$ cat src/rtl/bin_to_bcd_seq.sv
// bin_to_bcd_seq: sequential double-dabble binary to packed BCD converter (optional leading-zero blanking via BCD_BLANK_LEADING_ZERO_EN)
module bin_to_bcd_seq #(
  parameter int BIN_W  = 20,
  parameter int DIGITS = 6
) (
  input  logic                  clk,
  input  logic                  rst_n,
  input  logic                  start,
  input  logic [BIN_W-1:0]      bin_in,
  output logic                  busy,
  output logic                  done,
  output logic [4*DIGITS-1:0]   bcd_out,
  output logic                  overflow
`ifdef BCD_BLANK_LEADING_ZERO_EN
  ,
  output logic [DIGITS-1:0]     blank
`endif
);
  localparam int CW = $clog2(BIN_W + 1);
  localparam logic [BIN_W-1:0] MAX = BIN_W'(10**DIGITS - 1);
  typedef enum logic [1:0] {IDLE, SHIFT, LATCH} state_t;
  state_t                state;
  logic [BIN_W-1:0]      shreg;
  logic [4*DIGITS-1:0]   scratch;
  logic [4*DIGITS-1:0]   adj;
  logic [CW-1:0]         cnt;
  logic                  ovf_flag;
  // add 3 to every scratch digit of 5 or more before the shift
  always_comb begin
    adj = scratch;
    for (int i = 0; i < DIGITS; i++)
      adj[4*i+:4] = (scratch[4*i+:4] >= 4'd5) ? scratch[4*i+:4] + 4'd3 : scratch[4*i+:4];
  end
`ifdef BCD_BLANK_LEADING_ZERO_EN
  logic [DIGITS-1:0] lead;
  logic              z;
  // digit i blanks when it and every more-significant digit are zero; digit 0 never blanks
  always_comb begin
    lead = '0;
    z = 1'b1;
    for (int i = DIGITS - 1; i > 0; i--) begin
      z = z & (scratch[4*i+:4] == 4'h0);
      lead[i] = z;
    end
  end
`endif
  // control FSM with registered handshake and result outputs
  always_ff @(posedge clk) begin
    if (!rst_n) begin
      state    <= IDLE;
      shreg    <= '0;
      scratch  <= '0;
      cnt      <= '0;
      ovf_flag <= 1'b0;
      busy     <= 1'b0;
      done     <= 1'b0;
      bcd_out  <= '0;
      overflow <= 1'b0;
`ifdef BCD_BLANK_LEADING_ZERO_EN
      blank    <= {{(DIGITS-1){1'b1}}, 1'b0};
`endif
    end else begin
      done <= 1'b0;
      case (state)
        IDLE: if (start) begin
          shreg    <= bin_in;
          scratch  <= '0;
          cnt      <= '0;
          ovf_flag <= bin_in > MAX;
          busy     <= 1'b1;
          state    <= SHIFT;
        end
        SHIFT: begin
          scratch <= {adj[4*DIGITS-2:0], shreg[BIN_W-1]};
          shreg   <= shreg << 1;
          cnt     <= cnt + 1'b1;
          if (cnt == CW'(BIN_W - 1)) state <= LATCH;
        end
        LATCH: begin
          bcd_out  <= ovf_flag ? {DIGITS{4'h9}} : scratch;
          overflow <= ovf_flag;
`ifdef BCD_BLANK_LEADING_ZERO_EN
          blank    <= ovf_flag ? '0 : lead;
`endif
          done     <= 1'b1;
          busy     <= 1'b0;
          state    <= IDLE;
        end
        default: state <= IDLE;
      endcase
    end
  end
endmodule

$ cat config.mk
export PLATFORM = asap7
export DESIGN_NAME = bin_to_bcd_seq
export DESIGN_NICKNAME = d
export VERILOG_FILES = /design/src/rtl/bin_to_bcd_seq.sv
export SDC_FILE = /design/constraint.sdc
export NUM_CORES = 1
export LEC_CHECK = 0
export BUFFER_PORTS_ARGS = -buffer_cell BUFx4_ASAP7_75t_R
export CORE_UTILIZATION = 55
export CORNER = WC
export CTS_CLUSTER_DIAMETER = 5
export DETAILED_ROUTE_END_ITERATION = 7
export GPL_ROUTABILITY_DRIVEN = 0
export PLACE_DENSITY = 0.77
export SLEW_MARGIN = 10
export SYNTH_ARGS = -nofsm -noshare
export SYNTH_HDL_FRONTEND = slang
export SYNTH_SLANG_ARGS = --single-unit
$ cat constraint.sdc
# times in ps, capacitances in fF
create_clock -name clk -period 681 [get_ports clk]
set_input_delay 68.1 -clock clk [delete_from_list [all_inputs] [get_ports clk]]
set_output_delay 68.1 -clock clk [all_outputs]
set_load 0.5 [all_outputs]
Yosys cells after proc, flatten, opt, wreduce, memory -nomap -nowiden
Cells that the tools add are included.
Widths: inputs -> output; s select.
{"block": "op_classes", "n_eq_ne": 5, "magnitude_cmp": 7, "n_mux": 19, "n_reduce_logical": 7, "n_addsub": 7}
{"operator": "$mux 24", "n": 2}
{"operator": "$pmux 24 s2", "n": 1}
{"operator": "$pmux 20 s2", "n": 1}
{"operator": "$ge 4x3->1 const B", "n": 6}
{"operator": "$add 4x2->4 const B", "n": 5}
{"operator": "$gt 20x20->1 const B", "n": 1}
{"operator": "$mux 20", "n": 1}
{"operator": "$mux 4", "n": 5}
{"operator": "$pmux 5 s2", "n": 1}
{"operator": "$reduce_and 2->1", "n": 4}
{"operator": "$add 5x1->5 const B", "n": 1}
{"operator": "$eq 5x5->1 const B", "n": 1}
{"operator": "$mux 5", "n": 1}
{"operator": "$mux 2", "n": 2}
{"operator": "$ne 2x2->1 const B", "n": 2}
{"operator": "$pmux 2 s2", "n": 1}
{"operator": "$reduce_bool 2->1", "n": 2}
{"operator": "$add 3x2->3 const B", "n": 1}
{"operator": "$mux 3", "n": 1}
{"operator": "$eq 2x1->1 const B", "n": 1}
{"operator": "$eq 2x2->1 const B", "n": 1}
{"operator": "$logic_not 2->1", "n": 1}
{"operator": "$mux 1", "n": 2}
{"operator": "$pmux 1 s2", "n": 1}
{"block": "word_totals", "register_bits": 79, "wordCells": 54, "input_bits": 23}

Depth between registers and ports, before layout
Gate-level depths: netlist of the first run.
{"block": "logic_depth", "ltp_word": 3, "ltp_mapped": 7, "depth_no_buf": 5}

Worst setup path before layout of the first run
Ideal clock, no wire load.
{"block": "synth_path", "path_type": "flip-flop to flip-flop", "start": "reg state[0]", "end": "reg scratch[13]", "t_arrival_ps": 330.8, "stages_incl_launch_ff": 7, "synth_period_minus_slack_ps": 358.1, "setup_ps": 27.3, "slack_ps": 322.9, "path_cell_list": "DFFHQNx1 > INVx3 > OAI21x1 > BUFx6f > AND2x4 > AO32x1 > BUFx3"}
{"block": "synth_between", "elab_chain_cells": 3, "elab_cells_between_ends": 6, "classes_between": "2 x eq/ne; 1 x mux; 3 x reduce/logical"}
{"item": "from (decl)", "line_no": "22", "text": "state_t state;"}
{"item": "from (signal assigned)", "line_no": "50", "text": "state <= IDLE;"}
{"item": "from (signal assigned)", "line_no": "71", "text": "state <= SHIFT;"}
{"item": "from (signal assigned)", "line_no": "77", "text": "if (cnt == CW'(BIN_W - 1)) state <= LATCH;"}
{"item": "$eq 2x1->1 or $logic_not 2->1 (tied branches)", "line_no": "64", "text": "case (state)"}
{"item": "$reduce_bool 2->1 (no source line) or $ne 2x2->1 (tied branches)"}
{"item": "$reduce_and 2->1 (no source line)"}
{"item": "to (signal assigned)", "line_no": "74", "text": "scratch <= {adj[4*DIGITS-2:0], shreg[BIN_W-1]};"}
{"item": "to (decl)", "line_no": "24", "text": "logic [4*DIGITS-1:0] scratch;"}
Several ways; a longest one is shown, not always the timed one.
A chain may end at the register's enable or synchronous reset.

Worst setup path after layout of the first run
{"block": "layout_path", "start": "reg state[0]", "end": "reg bcd_out[13]"}
{"block": "layout_between", "elab_chain_cells": 1}
{"item": "$eq 2x2->1", "line_no": "64"}
{"item": "to (signal assigned)", "line_no": "80", "text": "bcd_out <= ovf_flag ? {DIGITS{4'h9}} : scratch;"}
{"item": "to (decl)", "line_no": "12", "text": "output logic [4*DIGITS-1:0] bcd_out,"}
No other way between the ends.

==> results by group, run 1 <==
Synthesis
  – Post-synthesis compound-gate area fraction: 0.2930
  – Post-Syn Area: 57.62 µm²
  – Avg Cell Area, Syn: 0.1261 µm²
  – Sequential share of the synthesized area: 0.3998
  – Synthesized instance count: 457
  – Yosys cell types: 29
  – Seq cells post-synth: 79
  – XOR/XNOR Fraction of Synth Area: 0.01392
  – Syn. warnings: 1
  – Post-synthesis simple-gate area fraction: 0.1422
  – Area share of fa/ha/maj cells after synthesis: 0
  – Largest family of logic cells by synthesized area: compound AO/OA/AOI/OAI gates
  – Syn_nets: 480

STA
  – Setup TNS: 0 ps
  – RSZ-0062 raised after global routing: false
  – Final Critical Period: 492.6 ps
  – Fmax achieved: 2030 MHz
  – Setup-failing EPs final: 0
  – Fin crit share: 0.7233
  – Fin. Hold Viols: 0
  – Final Skew: 10.12 ps
  – Max-slew headroom: 0.2748
  – Slew Limit Fails: 0
  – Slew @ Worst Pin: 232.1 ps

Clocking
  – Post-CTS Resized: 0
  – Clock-pin slew on the worst setup and hold paths: 60 ps
  – Postcts setup bufs: 0
  – Clock Latency Late Sink: 100 ps
  – # H-tree levels: 3
  – CTS Buf Count: 9
  – Clock Sink Count: 79
  – Root buffer cell: BUFx2
  – CTS tree: done
  – # hold bufs at CTS: 0
  – Clk buf depth: 2

Drt
  – Post-Route WL: 934 µm
  – Via density: 6.945
  – Vias: 3757
  – Post-route ant nets: 0
  – Remaining DRCs: 0
  – TritonRoute pass-1 iters: 4
  – Routed WL per cell: 1.726 µm
  – 1st-iter DRT viols: 152

Final layout
  – Synth-to-Final Area Change: 6.731%
  – Ant. Diodes: 0
  – Number of fill cells: 572
  – Finished Layout Cells: 541
  – Footprint of the multi-input gates: 25.89 µm²
  – Post-layout util: 0.6032
  – Register Area: 23.05 µm²
  – Fin nets: 486
  – Share of cells above drive strength 1: 0.2677

Placement
  – Final HPWL DP: 650.1 µm
  – Cells after DPL: 526
  – I/O Buffers: 49

Pwr
  – Tot Pwr: 0.2052 mW
  – Max VDD drop: 1.326 mV
  – Power per cell area: 3337 nW/µm²
  – LEAKAGE: 816.8 nW

Status
  – Status: complete, no violations

Die
  – Core box area: 102.0 µm²
  – Core Rows: 37
  – Die H: 12.24 µm
  – Die X: 12.24 µm
  – Die ar.: 149.7 µm²
  – Number of top-level pins: 50
  – Initial Util: 0.5651

Worst setup path
  – Startpoint types: flip-flop
  – Crit Path Class: flip-flop to flip-flop
  – CP arrival: 584 ps
  – Required @ worst endpoint: 772 ps
  – Worst Setup End Kind: flip-flop
  – Worst-path maximum fanout: 34

GRT
  – Largest net degree at the start of global routing: 35
  – Vias in the first global route: 3592
  – Total GRT Usage: 0.07811
  – Congestion Overflow GR: 0
  – First-pass GRT wire length: 1540 µm

Job
  – Number of max-cap violations: 0

Hold path
  – Hold Crit Class: input pin to flip-flop
per-stage QoR:
step	setup slack, ps	hold WS (ps)	area (µm²)
floorplan	322.9	74.08	57.62
global placement	209.7	76.14	59.75
detailed placement	200.7	77.08	59.75
CTS	189.4	4.651	61.50
global route	164.4	0.3468	61.50
finish	188.4	7.610	61.50
worst paths after layout:
kind / endpoint / startpoint / depth (start not counted) / slack (ps)
worst min register to register: bcd_out[7] / bcd_out[7] / 1 / 75
worst max register to register: bcd_out[13] / state[0] / 5 / 188
worst min-delay path: busy / start / 3 / 8
worst max-delay path: bcd_out[13] / state[0] / 5 / 188
critical path, cell delays in order (launching register included):
cell and delay (ps):
DFFHQNx1 122, INVx3 80, OR3x1 107, INVx3 27
NAND2x1 100, OAI22x1 40
cell usage in the layout, fill, tap and decap left out:
| cell type | n |
|---|---|
| AND2x2 | 4 |
| AND2x4 | 1 |
| AND3x1 | 25 |
| AND4x1 | 8 |
| AND5x1 | 2 |
| AO21x1 | 50 |
| AO21x2 | 1 |
| AO22x1 | 1 |
| AO32x1 | 6 |
| AOI211x1 | 2 |
| AOI21x1 | 8 |
| BUFx10 | 2 |
| BUFx2 | 12 |
| BUFx24 | 1 |
| BUFx3 | 2 |
| BUFx4 | 49 |
| DFFHQNx1 | 78 |
| DFFHQNx2 | 1 |
| INVx1 | 71 |
| INVx3 | 4 |
| INVx5 | 1 |
| NAND2x1 | 33 |
| NAND2x2 | 1 |
| NOR2x1 | 3 |
| OA211x2 | 27 |
| OA21x2 | 12 |
| OA31x2 | 1 |
| OAI21x1 | 19 |
| OAI22x1 | 24 |
| OR2x2 | 1 |
| OR3x1 | 10 |
| OR4x1 | 2 |
| XNOR2x2 | 5 |
synth_stat cells, drive strengths merged:
| cell type | count | area (µm²) |
|---|---|---|
| OA211 | 27 | 3.149 |
| AND3 | 25 | 2.187 |
| INV | 73 | 3.251 |
| AOI211 | 2 | 0.3499 |
| DFFHQN | 79 | 23.04 |
| XNOR2 | 5 | 0.8019 |
| AND5 | 2 | 0.2333 |
| AND4 | 8 | 0.8165 |
| NOR2 | 3 | 0.2624 |
| OAI21 | 19 | 2.216 |
| OA21 | 12 | 1.225 |
| NAND2 | 34 | 3.033 |
| OR3 | 10 | 0.8748 |
| AO22 | 1 | 0.1312 |
| OA31 | 1 | 0.2187 |
| AO21 | 51 | 4.461 |
| AO32 | 6 | 0.6998 |
| OR4 | 2 | 0.2041 |
| OR2 | 1 | 0.08748 |
| AOI21 | 8 | 0.9331 |
| BUF | 59 | 5.453 |
| OAI22 | 24 | 3.499 |
| AND2 | 5 | 0.4957 |
flip-flops by register name, summed over array words and instances (netlist names):
| name | count |
|---|---|
| bcd_out | 24 |
| cnt | 5 |
| shreg | 20 |
| busy | 1 |
| done | 1 |
| state | 2 |
| scratch | 24 |
| overflow | 1 |
| ovf_flag | 1 |
cell families (layout without fill, tap and decap cells):
family / count (synthesis) / count (layout)
AOI/OAI and AO/OA: 151 / 151
buffers and inverters: 132 / 142
and+or+nand+nor: 90 / 90
xor gates and xnor gates: 5 / 5
DFF: 79 / 79
final cells by class:
| type | instances | area share |
|---|---|---|
| clock buffers | 12 | 0.02442 |
| inverters | 73 | 0.05287 |
| flip-flops and latches | 79 | 0.3748 |
| repair buffers | 54 | 0.08772 |
| multi-input cells | 246 | 0.4211 |
| well taps | 74 | 0.03509 |
| clock inverters | 3 | 0.004030 |
per-layer routing:
metal  share of wire  routed length [µm]  vias up  track usage
M4             0.093                  87       47      0.02433
M6                 0                   0        0            0
M3              0.47                 438      208       0.1501
M1                 -                   -     1532            -
M5             0.045                  42        0      0.03068
M2              0.39                 365     1970       0.1781
M7                 0                   0        -            0
power breakdown:
part / switching [mW] / leakage [nW] / internal (mW) / total, mW
Combinational: 0.0106 / 580 / 0.0100 / 0.0212
Sequential: 0.00222 / 206 / 0.111 / 0.113
Clock: 0.0375 / 30.8 / 0.0334 / 0.0709
Total: 0.0503 / 817 / 0.154 / 0.205
Note: power is estimated with default switching activity, not from simulation.
==> inputs of run 2 (changes only) <==
--- a/config.mk
+++ b/config.mk
@@ -5,13 +5,14 @@
 export SDC_FILE = /design/constraint.sdc
 export NUM_CORES = 1
 export LEC_CHECK = 0
+export ABC_AREA = 1
 export BUFFER_PORTS_ARGS = -buffer_cell BUFx4_ASAP7_75t_R
-export CORE_UTILIZATION = 55
+export CORE_UTILIZATION = 53
 export CORNER = WC
 export CTS_CLUSTER_DIAMETER = 5
 export DETAILED_ROUTE_END_ITERATION = 7
 export GPL_ROUTABILITY_DRIVEN = 0
-export PLACE_DENSITY = 0.77
+export PLACE_DENSITY = 0.78
 export SLEW_MARGIN = 10
 export SYNTH_ARGS = -nofsm -noshare
 export SYNTH_HDL_FRONTEND = slang
==> constraint.sdc (replaced) <==
# times in ps, capacitances in fF
create_clock -name clk -period 430 [get_ports clk]
set_input_delay 43 -clock clk [delete_from_list [all_inputs] [get_ports clk]]
set_output_delay 43 -clock clk [all_outputs]
set_load 0.5 [all_outputs]
==> results by group, run 2 <==
Hold path
  – Hold Crit Class: input pin to flip-flop (unchanged)

Synthesis
  – Seq cells post-synth: 79 (unchanged)
  – Synth Flop Type: DFFHQNx1 (unchanged)
  – List of most frequent post-synthesis cells: 79 x DFFHQNx1, 59 x INVx1, 47 x NAND2x1 (was 79 x DFFHQNx1, 71 x INVx1, 51 x AO21x1)
  – Yosys cell types: 26 (was 29)
  – Avg Cell Area, Syn: 0.1275 µm² (was 0.1261 µm²)
  – Most frequent cell after synthesis: DFFHQNx1 (unchanged)
  – Post-Syn Area: 59.30 µm² (was 57.62 µm²)
  – Syn. warnings: 1 (unchanged)
  – FFs w/ async S/R, synth: 0 (unchanged)
  – Share of the synthesized area in the top cell type: 0.3885 (was 0.3998)
  – Syn_nets: 488 (was 480)
  – Sequential share of the synthesized area: 0.3885 (was 0.3998)
  – Synthesized instance count: 465 (was 457)
  – Area contributors post-synth: DFFHQNx1 39%, AOI21x1 9.0%, NAND2x1 6.9% (was DFFHQNx1 40%, AO21x1 7.7%, OAI22x1 6.1%)
  – Post-synth top area cell: DFFHQNx1 (unchanged)

Final layout
  – Finished Layout Cells: 596 (was 541)
  – Commonest non-fill, non-tap cells in the layout: 79 x DFFHQNx1, 58 x INVx1, 49 x BUFx4 (was 78 x DFFHQNx1, 71 x INVx1, 50 x AO21x1)
  – Commonest non-fill, non-tap cell in the layout: DFFHQNx1 (unchanged)
  – Register Area: 23.04 µm² (was 23.05 µm²)
  – Share of cells above drive strength 1: 0.2865 (was 0.2677)
  – Non-Filler Cell Area, Final: 67.52 µm² (was 61.50 µm²)
  – Ant. Diodes: 0 (unchanged)
  – Synth-to-Final Area Change: 13.87% (was 6.731%)
  – Footprint of the multi-input gates: 30.87 µm² (was 25.89 µm²)
  – Number of fill cells: 582 (was 572)
  – Fin nets: 540 (was 486)
  – Top Registers: bcd_out (24), scratch (24), shreg (20) (unchanged)

Job
  – Number of max-cap violations: 0 (unchanged)

Worst setup path
  – CP max-delay cell: NAND2x1 (was DFFHQNx1)
  – Worst Setup End Kind: flip-flop (unchanged)
  – CP arrival: 496 ps (was 584 ps)
  – Crit Path Class: flip-flop to flip-flop (unchanged)
  – Worst-path maximum fanout: 17 (was 34)
  – Required @ worst endpoint: 518 ps (was 772 ps)
  – Kind of cell adding the most delay to the critical path: simple AND/OR/NAND/NOR gates (unchanged)
  – Crit-path cells: INVx2, NOR2x2, BUFx3, NAND2x1, OAI22x1 (was INVx3, OR3x1, INVx3, NAND2x1, OAI22x1)
  – Max stage delay on crit path: 122 ps (about the same)
  – Worst Path Buf+Inv: 2 (unchanged)
  – Startpoint types: flip-flop (unchanged)

Pwr
  – Max VDD drop: 2.909 mV (was 1.326 mV)
  – Clock network fraction of total power: 0.342 (was 0.346)
  – Power per cell area: 5009 nW/µm² (was 3337 nW/µm²)
  – P_sw: 0.08631 mW (was 0.05027 mW)
  – Combinational power share: 0.129 (was 0.103)
  – LEAKAGE: 876.4 nW (was 816.8 nW)
  – Tot Pwr: 0.3382 mW (was 0.2052 mW)
  – Sw frac: 0.2552 (was 0.2449)
  – Sequential share of power: 0.528 (was 0.551)
  – P_int: 0.2510 mW (was 0.1541 mW)

Drt
  – 1st-iter DRT viols: 64 (was 152)
  – Post-route ant nets: 0 (unchanged)
  – TritonRoute pass-1 iters: 3 (was 4)
  – Routed WL per cell: 1.587 µm (was 1.726 µm)
  – Via density: 6.431 (was 6.945)
  – Wire length on M2: 404 µm (was 365 µm)
  – Remaining DRCs: 0 (unchanged)
  – DR WL M3: 467 µm (was 438 µm)
  – M4 wire len: 58 µm (was 87 µm)
  – Vias: 3833 (was 3757)
  – Post-Route WL: 946 µm (was 934 µm)

STA
  – Slew @ Worst Pin: 237.6 ps (was 232.1 ps)
  – Fin crit share: 0.9489 (was 0.7233)
  – Final Skew: 11.50 ps (was 10.12 ps)
  – Fmax achieved: 2451 MHz (was 2030 MHz)
  – WHS: 6.685 ps (was 7.610 ps)
  – Final Critical Period: 408.0 ps (was 492.6 ps)
  – RSZ-0062 raised after global routing: false (unchanged)
  – Setup-failing EPs final: 0 (unchanged)
  – Max-slew headroom: 0.2574 (was 0.2748)
  – Setup TNS: 0 ps (unchanged)
  – Fin. Hold Viols: 0 (unchanged)
  – Slew Limit Fails: 0 (unchanged)

Die
  – Die X: 12.58 µm (was 12.24 µm)
  – Core Rows: 38 (was 37)
  – Core box area: 108.0 µm² (was 102.0 µm²)
  – Initial Util: 0.5489 (was 0.5651)
  – Die ar.: 158.2 µm² (was 149.7 µm²)
  – Number of top-level pins: 50 (unchanged)
  – Die H: 12.58 µm (was 12.24 µm)

GRT
  – Total GRT Usage: 0.07568 (was 0.07811)
  – First-pass GRT wire length: 1639 µm (was 1540 µm)
  – Vias in the first global route: 3717 (was 3592)
  – Largest net degree at the start of global routing: 41 (was 35)
  – Congestion Overflow GR: 0 (unchanged)

Clocking
  – CTS Buf Count: 9 (unchanged)
  – Clk buf depth: 2 (unchanged)
  – # hold bufs at CTS: 5 (was 0)
  – CTS tree: done (unchanged)
  – Root buffer cell: BUFx2 (unchanged)
  – Clock-pin slew on the worst setup and hold paths: 57 ps (was 60 ps)
  – Postcts setup bufs: 0 (unchanged)
  – Clock Latency Late Sink: 100 ps (about the same)
  – # H-tree levels: 3 (unchanged)
  – Post-CTS Resized: 0 (unchanged)
  – Clock Sink Count: 79 (unchanged)

Placement
  – Final HPWL DP: 694.2 µm (was 650.1 µm)
  – I/O Buffers: 49 (unchanged)
  – Placed inst area: 64.78 µm² (was 59.75 µm²)
  – Cells after DPL: 569 (was 526)

Status
  – Status: complete, no violations (unchanged)
## run 2: power groups by stage
stage                     clock network (mW)  registers, mW  logic (mW)
after floorplan                            0          0.186      0.0352
after global placement                     0          0.186      0.0419
after detailed placement                   0          0.186      0.0425
after CTS                              0.116          0.179      0.0430
after global routing                   0.122          0.179      0.0461
final                                  0.116          0.179      0.0437
## run 2: worst reg2reg max path, stage by stage (launching register included)
cell      delay [ps]
DFFHQNx1         119
INVx2             32
NOR2x2            25
BUFx3             56
NAND2x1          124
OAI22x1           44
## run 2: path summary, 6_finish.rpt
kind,cells after the start,slack (ps),to,from
hold / removal,4,7,shreg[0],bin_in[0]
setup reg to reg,5,22,scratch[0],state[1]
setup / recovery,5,22,scratch[0],state[1]
hold reg to reg,1,76,scratch[0],shreg[19]
## run 2: through the flow
| stage | setup slack, ps | util |
|---|---|---|
| floorplan | 97.22 | - |
| global placement | 38.88 | 0.5996 |
| detailed placement | 33.12 | 0.5996 |
| CTS | 22.60 | 0.6196 |
| global route | 4.866 | 0.6250 |
| finish | 21.97 | 0.6250 |
## run 2: cells by family after synthesis
| logic type | count (synthesis) | synth area share |
|---|---|---|
| buf+inv | 93 | 0.09098 |
| flops | 79 | 0.3885 |
| simple gates | 128 | 0.2011 |
| xor+xnor | 7 | 0.01893 |
| compound gates | 158 | 0.3005 |
## run 2: cell type report
type,instances,area share
well taps,76,0.03282
clock buffers,11,0.02267
inverters,62,0.04103
flip-flops and latches,79,0.3412
repair buffers,72,0.1013
multi-input cells,293,0.4571
clock inverters,3,0.003887
## run 2: layer usage
layer  vias up  GRT usage  part of all wire
M4          21    0.02342             0.061
M5           0    0.01985             0.016
M2        2053     0.1731              0.43
M3         127     0.1524              0.49
M6           0          0                 0
M7           -          0                 0
M1        1632          -                 -
==> inputs of run 3 (changes only) <==
==> constraint.sdc (replaced) <==
# times in ps, capacitances in fF
create_clock -name clk -period 358 [get_ports clk]
set_input_delay 35.8 -clock clk [delete_from_list [all_inputs] [get_ports clk]]
set_output_delay 35.8 -clock clk [all_outputs]
set_load 0.5 [all_outputs]
==> results by group, run 3 (synthesized netlist as in run 2, its figures left out) <==
Pwr
  – LEAKAGE: 918.0 nW (was 876.4 nW)
  – P_sw: 0.1040 mW (was 0.08631 mW)
  – Power per cell area: 5827 nW/µm² (was 5009 nW/µm²)
  – Sequential share of power: 0.527 (was 0.528)
  – P_int: 0.3018 mW (was 0.2510 mW)
  – Sw frac: 0.2558 (was 0.2552)
  – Combinational power share: 0.142 (was 0.129)
  – Tot Pwr: 0.4068 mW (was 0.3382 mW)
  – Max VDD drop: 2.813 mV (was 2.909 mV)
  – Clock network fraction of total power: 0.331 (was 0.342)

Status
  – Status: complete, no violations (unchanged)

Drt
  – Remaining DRCs: 0 (unchanged)
  – Routed WL per cell: 1.566 µm (was 1.587 µm)
  – Post-route ant nets: 0 (unchanged)
  – Vias: 3965 (was 3833)
  – Post-Route WL: 971 µm (was 946 µm)
  – TritonRoute pass-1 iters: 3 (unchanged)
  – 1st-iter DRT viols: 57 (was 64)
  – Via density: 6.395 (was 6.431)

STA
  – Final Critical Period: 346.8 ps (was 408.0 ps)
  – Slew @ Worst Pin: 117.5 ps (was 237.6 ps)
  – Final Skew: 10.62 ps (was 11.50 ps)
  – Slew Limit Fails: 0 (unchanged)
  – Fin crit share: 0.9688 (was 0.9489)
  – RSZ-0062 raised after global routing: false (unchanged)
  – Setup-failing EPs final: 0 (unchanged)
  – Fin. Hold Viols: 0 (unchanged)
  – Fmax achieved: 2883 MHz (was 2451 MHz)
  – Setup TNS: 0 ps (unchanged)
  – Max-slew headroom: 0.6329 (was 0.2574)

Clocking
  – # H-tree levels: 3 (unchanged)
  – CTS tree: done (unchanged)
  – Clock Sink Count: 79 (unchanged)
  – Clk buf depth: 2 (unchanged)
  – Clock Latency Late Sink: 100 ps (about the same)
  – Clock-pin slew on the worst setup and hold paths: 59 ps (was 57 ps)
  – CTS Buf Count: 9 (unchanged)
  – Root buffer cell: BUFx2 (unchanged)

Die
  – Initial Util: 0.5489 (unchanged)
  – Die H: 12.58 µm (unchanged)
  – Die X: 12.58 µm (unchanged)
  – Die ar.: 158.2 µm² (unchanged)
  – Number of top-level pins: 50 (unchanged)
  – Core Rows: 38 (unchanged)
  – Core box area: 108.0 µm² (unchanged)

Worst setup path
  – Kind of cell adding the most delay to the critical path: buffers and inverters (was simple AND/OR/NAND/NOR gates)
  – Required @ worst endpoint: 435 ps (was 518 ps)
  – CP max-delay cell: DFFHQNx1 (was NAND2x1)
  – Worst Path Buf+Inv: 2 (unchanged)
  – Worst Setup End Kind: flip-flop (unchanged)
  – Startpoint types: flip-flop (unchanged)
  – CP Depth: 6 (was 5)
  – Reg2Reg Depth: 6 (was 5)
  – Crit-path cells: BUFx2, NAND2x2, BUFx6f, NAND2x1, OA21x2, AOI21x1 (was INVx2, NOR2x2, BUFx3, NAND2x1, OAI22x1)
  – Worst-path maximum fanout: 18 (was 17)
  – CP arrival: 424 ps (was 496 ps)
  – Crit Path Class: flip-flop to flip-flop (unchanged)
  – Max stage delay on crit path: 103 ps (was 122 ps)

Placement
  – I/O Buffers: 49 (unchanged)
  – Final HPWL DP: 700.4 µm (was 694.2 µm)

Final layout
  – Commonest non-fill, non-tap cells in the layout: 79 x DFFHQNx1, 58 x INVx1, 49 x BUFx4 (unchanged)
  – Fin nets: 563 (was 540)
  – Top Registers: bcd_out (24), scratch (24), shreg (20) (unchanged)
  – Number of fill cells: 557 (was 582)
  – Synth-to-Final Area Change: 17.73% (was 13.87%)
  – Share of cells above drive strength 1: 0.3199 (was 0.2865)
  – Commonest non-fill, non-tap cell in the layout: DFFHQNx1 (unchanged)
  – Ant. Diodes: 0 (unchanged)

GRT
  – Largest net degree at the start of global routing: 41 (unchanged)
  – Congestion Overflow GR: 0 (unchanged)
  – First-pass GRT wire length: 1673 µm (was 1639 µm)
  – Vias in the first global route: 3859 (was 3717)
  – Total GRT Usage: 0.07754 (was 0.07568)

Hold path
  – WHS Path Cells: 4 (unchanged)
  – Hold Crit Class: input pin to flip-flop (unchanged)

Job
  – Number of max-cap violations: 0 (unchanged)
-- run 3: cell count changes in the layout (fill, tap and decap cells not counted), moves of 2 or more --
| cell | change |
|---|---|
| BUFx10 | +2 |
| BUFx2 | +18 |
| BUFx5 | -2 |
| BUFx6f | +7 |
-- run 3: final cells by class --
cell class	instances	area (µm²)	share of cell area
sequential	79	23.04	0.3300
tap	76	2.216	0.03175
clock buffer	12	1.502	0.02151
timing repair buffer	95	9.113	0.1305
multi-input combinational	293	30.92	0.4430
inverter	62	2.770	0.03968
clock inverter	3	0.2479	0.003551
-- run 3: power groups by stage --
stage	combinational (mW)	clock (mW)	sequential, mW
after floorplan	0.0422	0	0.223
after global placement	0.0531	0	0.223
after detailed placement	0.0537	0	0.223
after CTS	0.0569	0.136	0.214
after global routing	0.0608	0.143	0.215
final	0.0578	0.135	0.214
-- run 3: repair_timing --
| action | CTS | global route |
|---|---|---|
| hold endpoints to repair | 28 | 1 |
| endpoints found under the setup margin | 0 | 13 |
| resized for setup | 0 | 2 |
| hold buffers | 22 | 1 |
| setup buffers | 0 | 2 |
-- run 3: metal layers --
layer  routed length (µm)  part of all wire  GRT usage  vias to the layer above
M1                      -                 -          -                     1679
M2                    404              0.42     0.1729                     2114
M3                    476              0.49     0.1562                      143
M4                     70             0.072    0.02811                       29
M5                     20             0.021    0.02112                        0
M6                      0                 0          0                        0
M7                      0                 0          0                        -
-- run 3: worst reg2reg max path, delay by kind of cell (launching register included) --
family                 cells  stage delay [ps]
buffers and inverters      2              105
DFF                        1              103
AOI/OAI and AO/OA          2               46
and+or+nand+nor            2               71
-- run 3: worst paths after layout --
check / from / to / slack, ps
worst max-delay path: state[1] / shreg[7] / 11
worst min-delay path: rst_n / cnt[2] / 19
worst max register to register: state[1] / shreg[7] / 11
worst min register to register: shreg[19] / scratch[0] / 77
-- run 3: through the flow --
| step | setup slack (ps) | std cells | util | cell area (µm²) | hold slack [ps] |
|---|---|---|---|---|---|
| detailed placement | 20.50 | 580 | 0.6115 | 66.06 | 77.96 |
| global route | 2.157 | 620 | 0.6462 | 69.81 | 9.668 |
| CTS | 9.041 | 617 | 0.6425 | 69.42 | 1.876 |
| global placement | 29.37 | 580 | 0.6115 | 66.06 | 75.40 |
| floorplan | 25.22 | 465 | - | 59.30 | 43.82 |
| finish | 11.18 | 620 | 0.6462 | 69.81 | 18.71 |
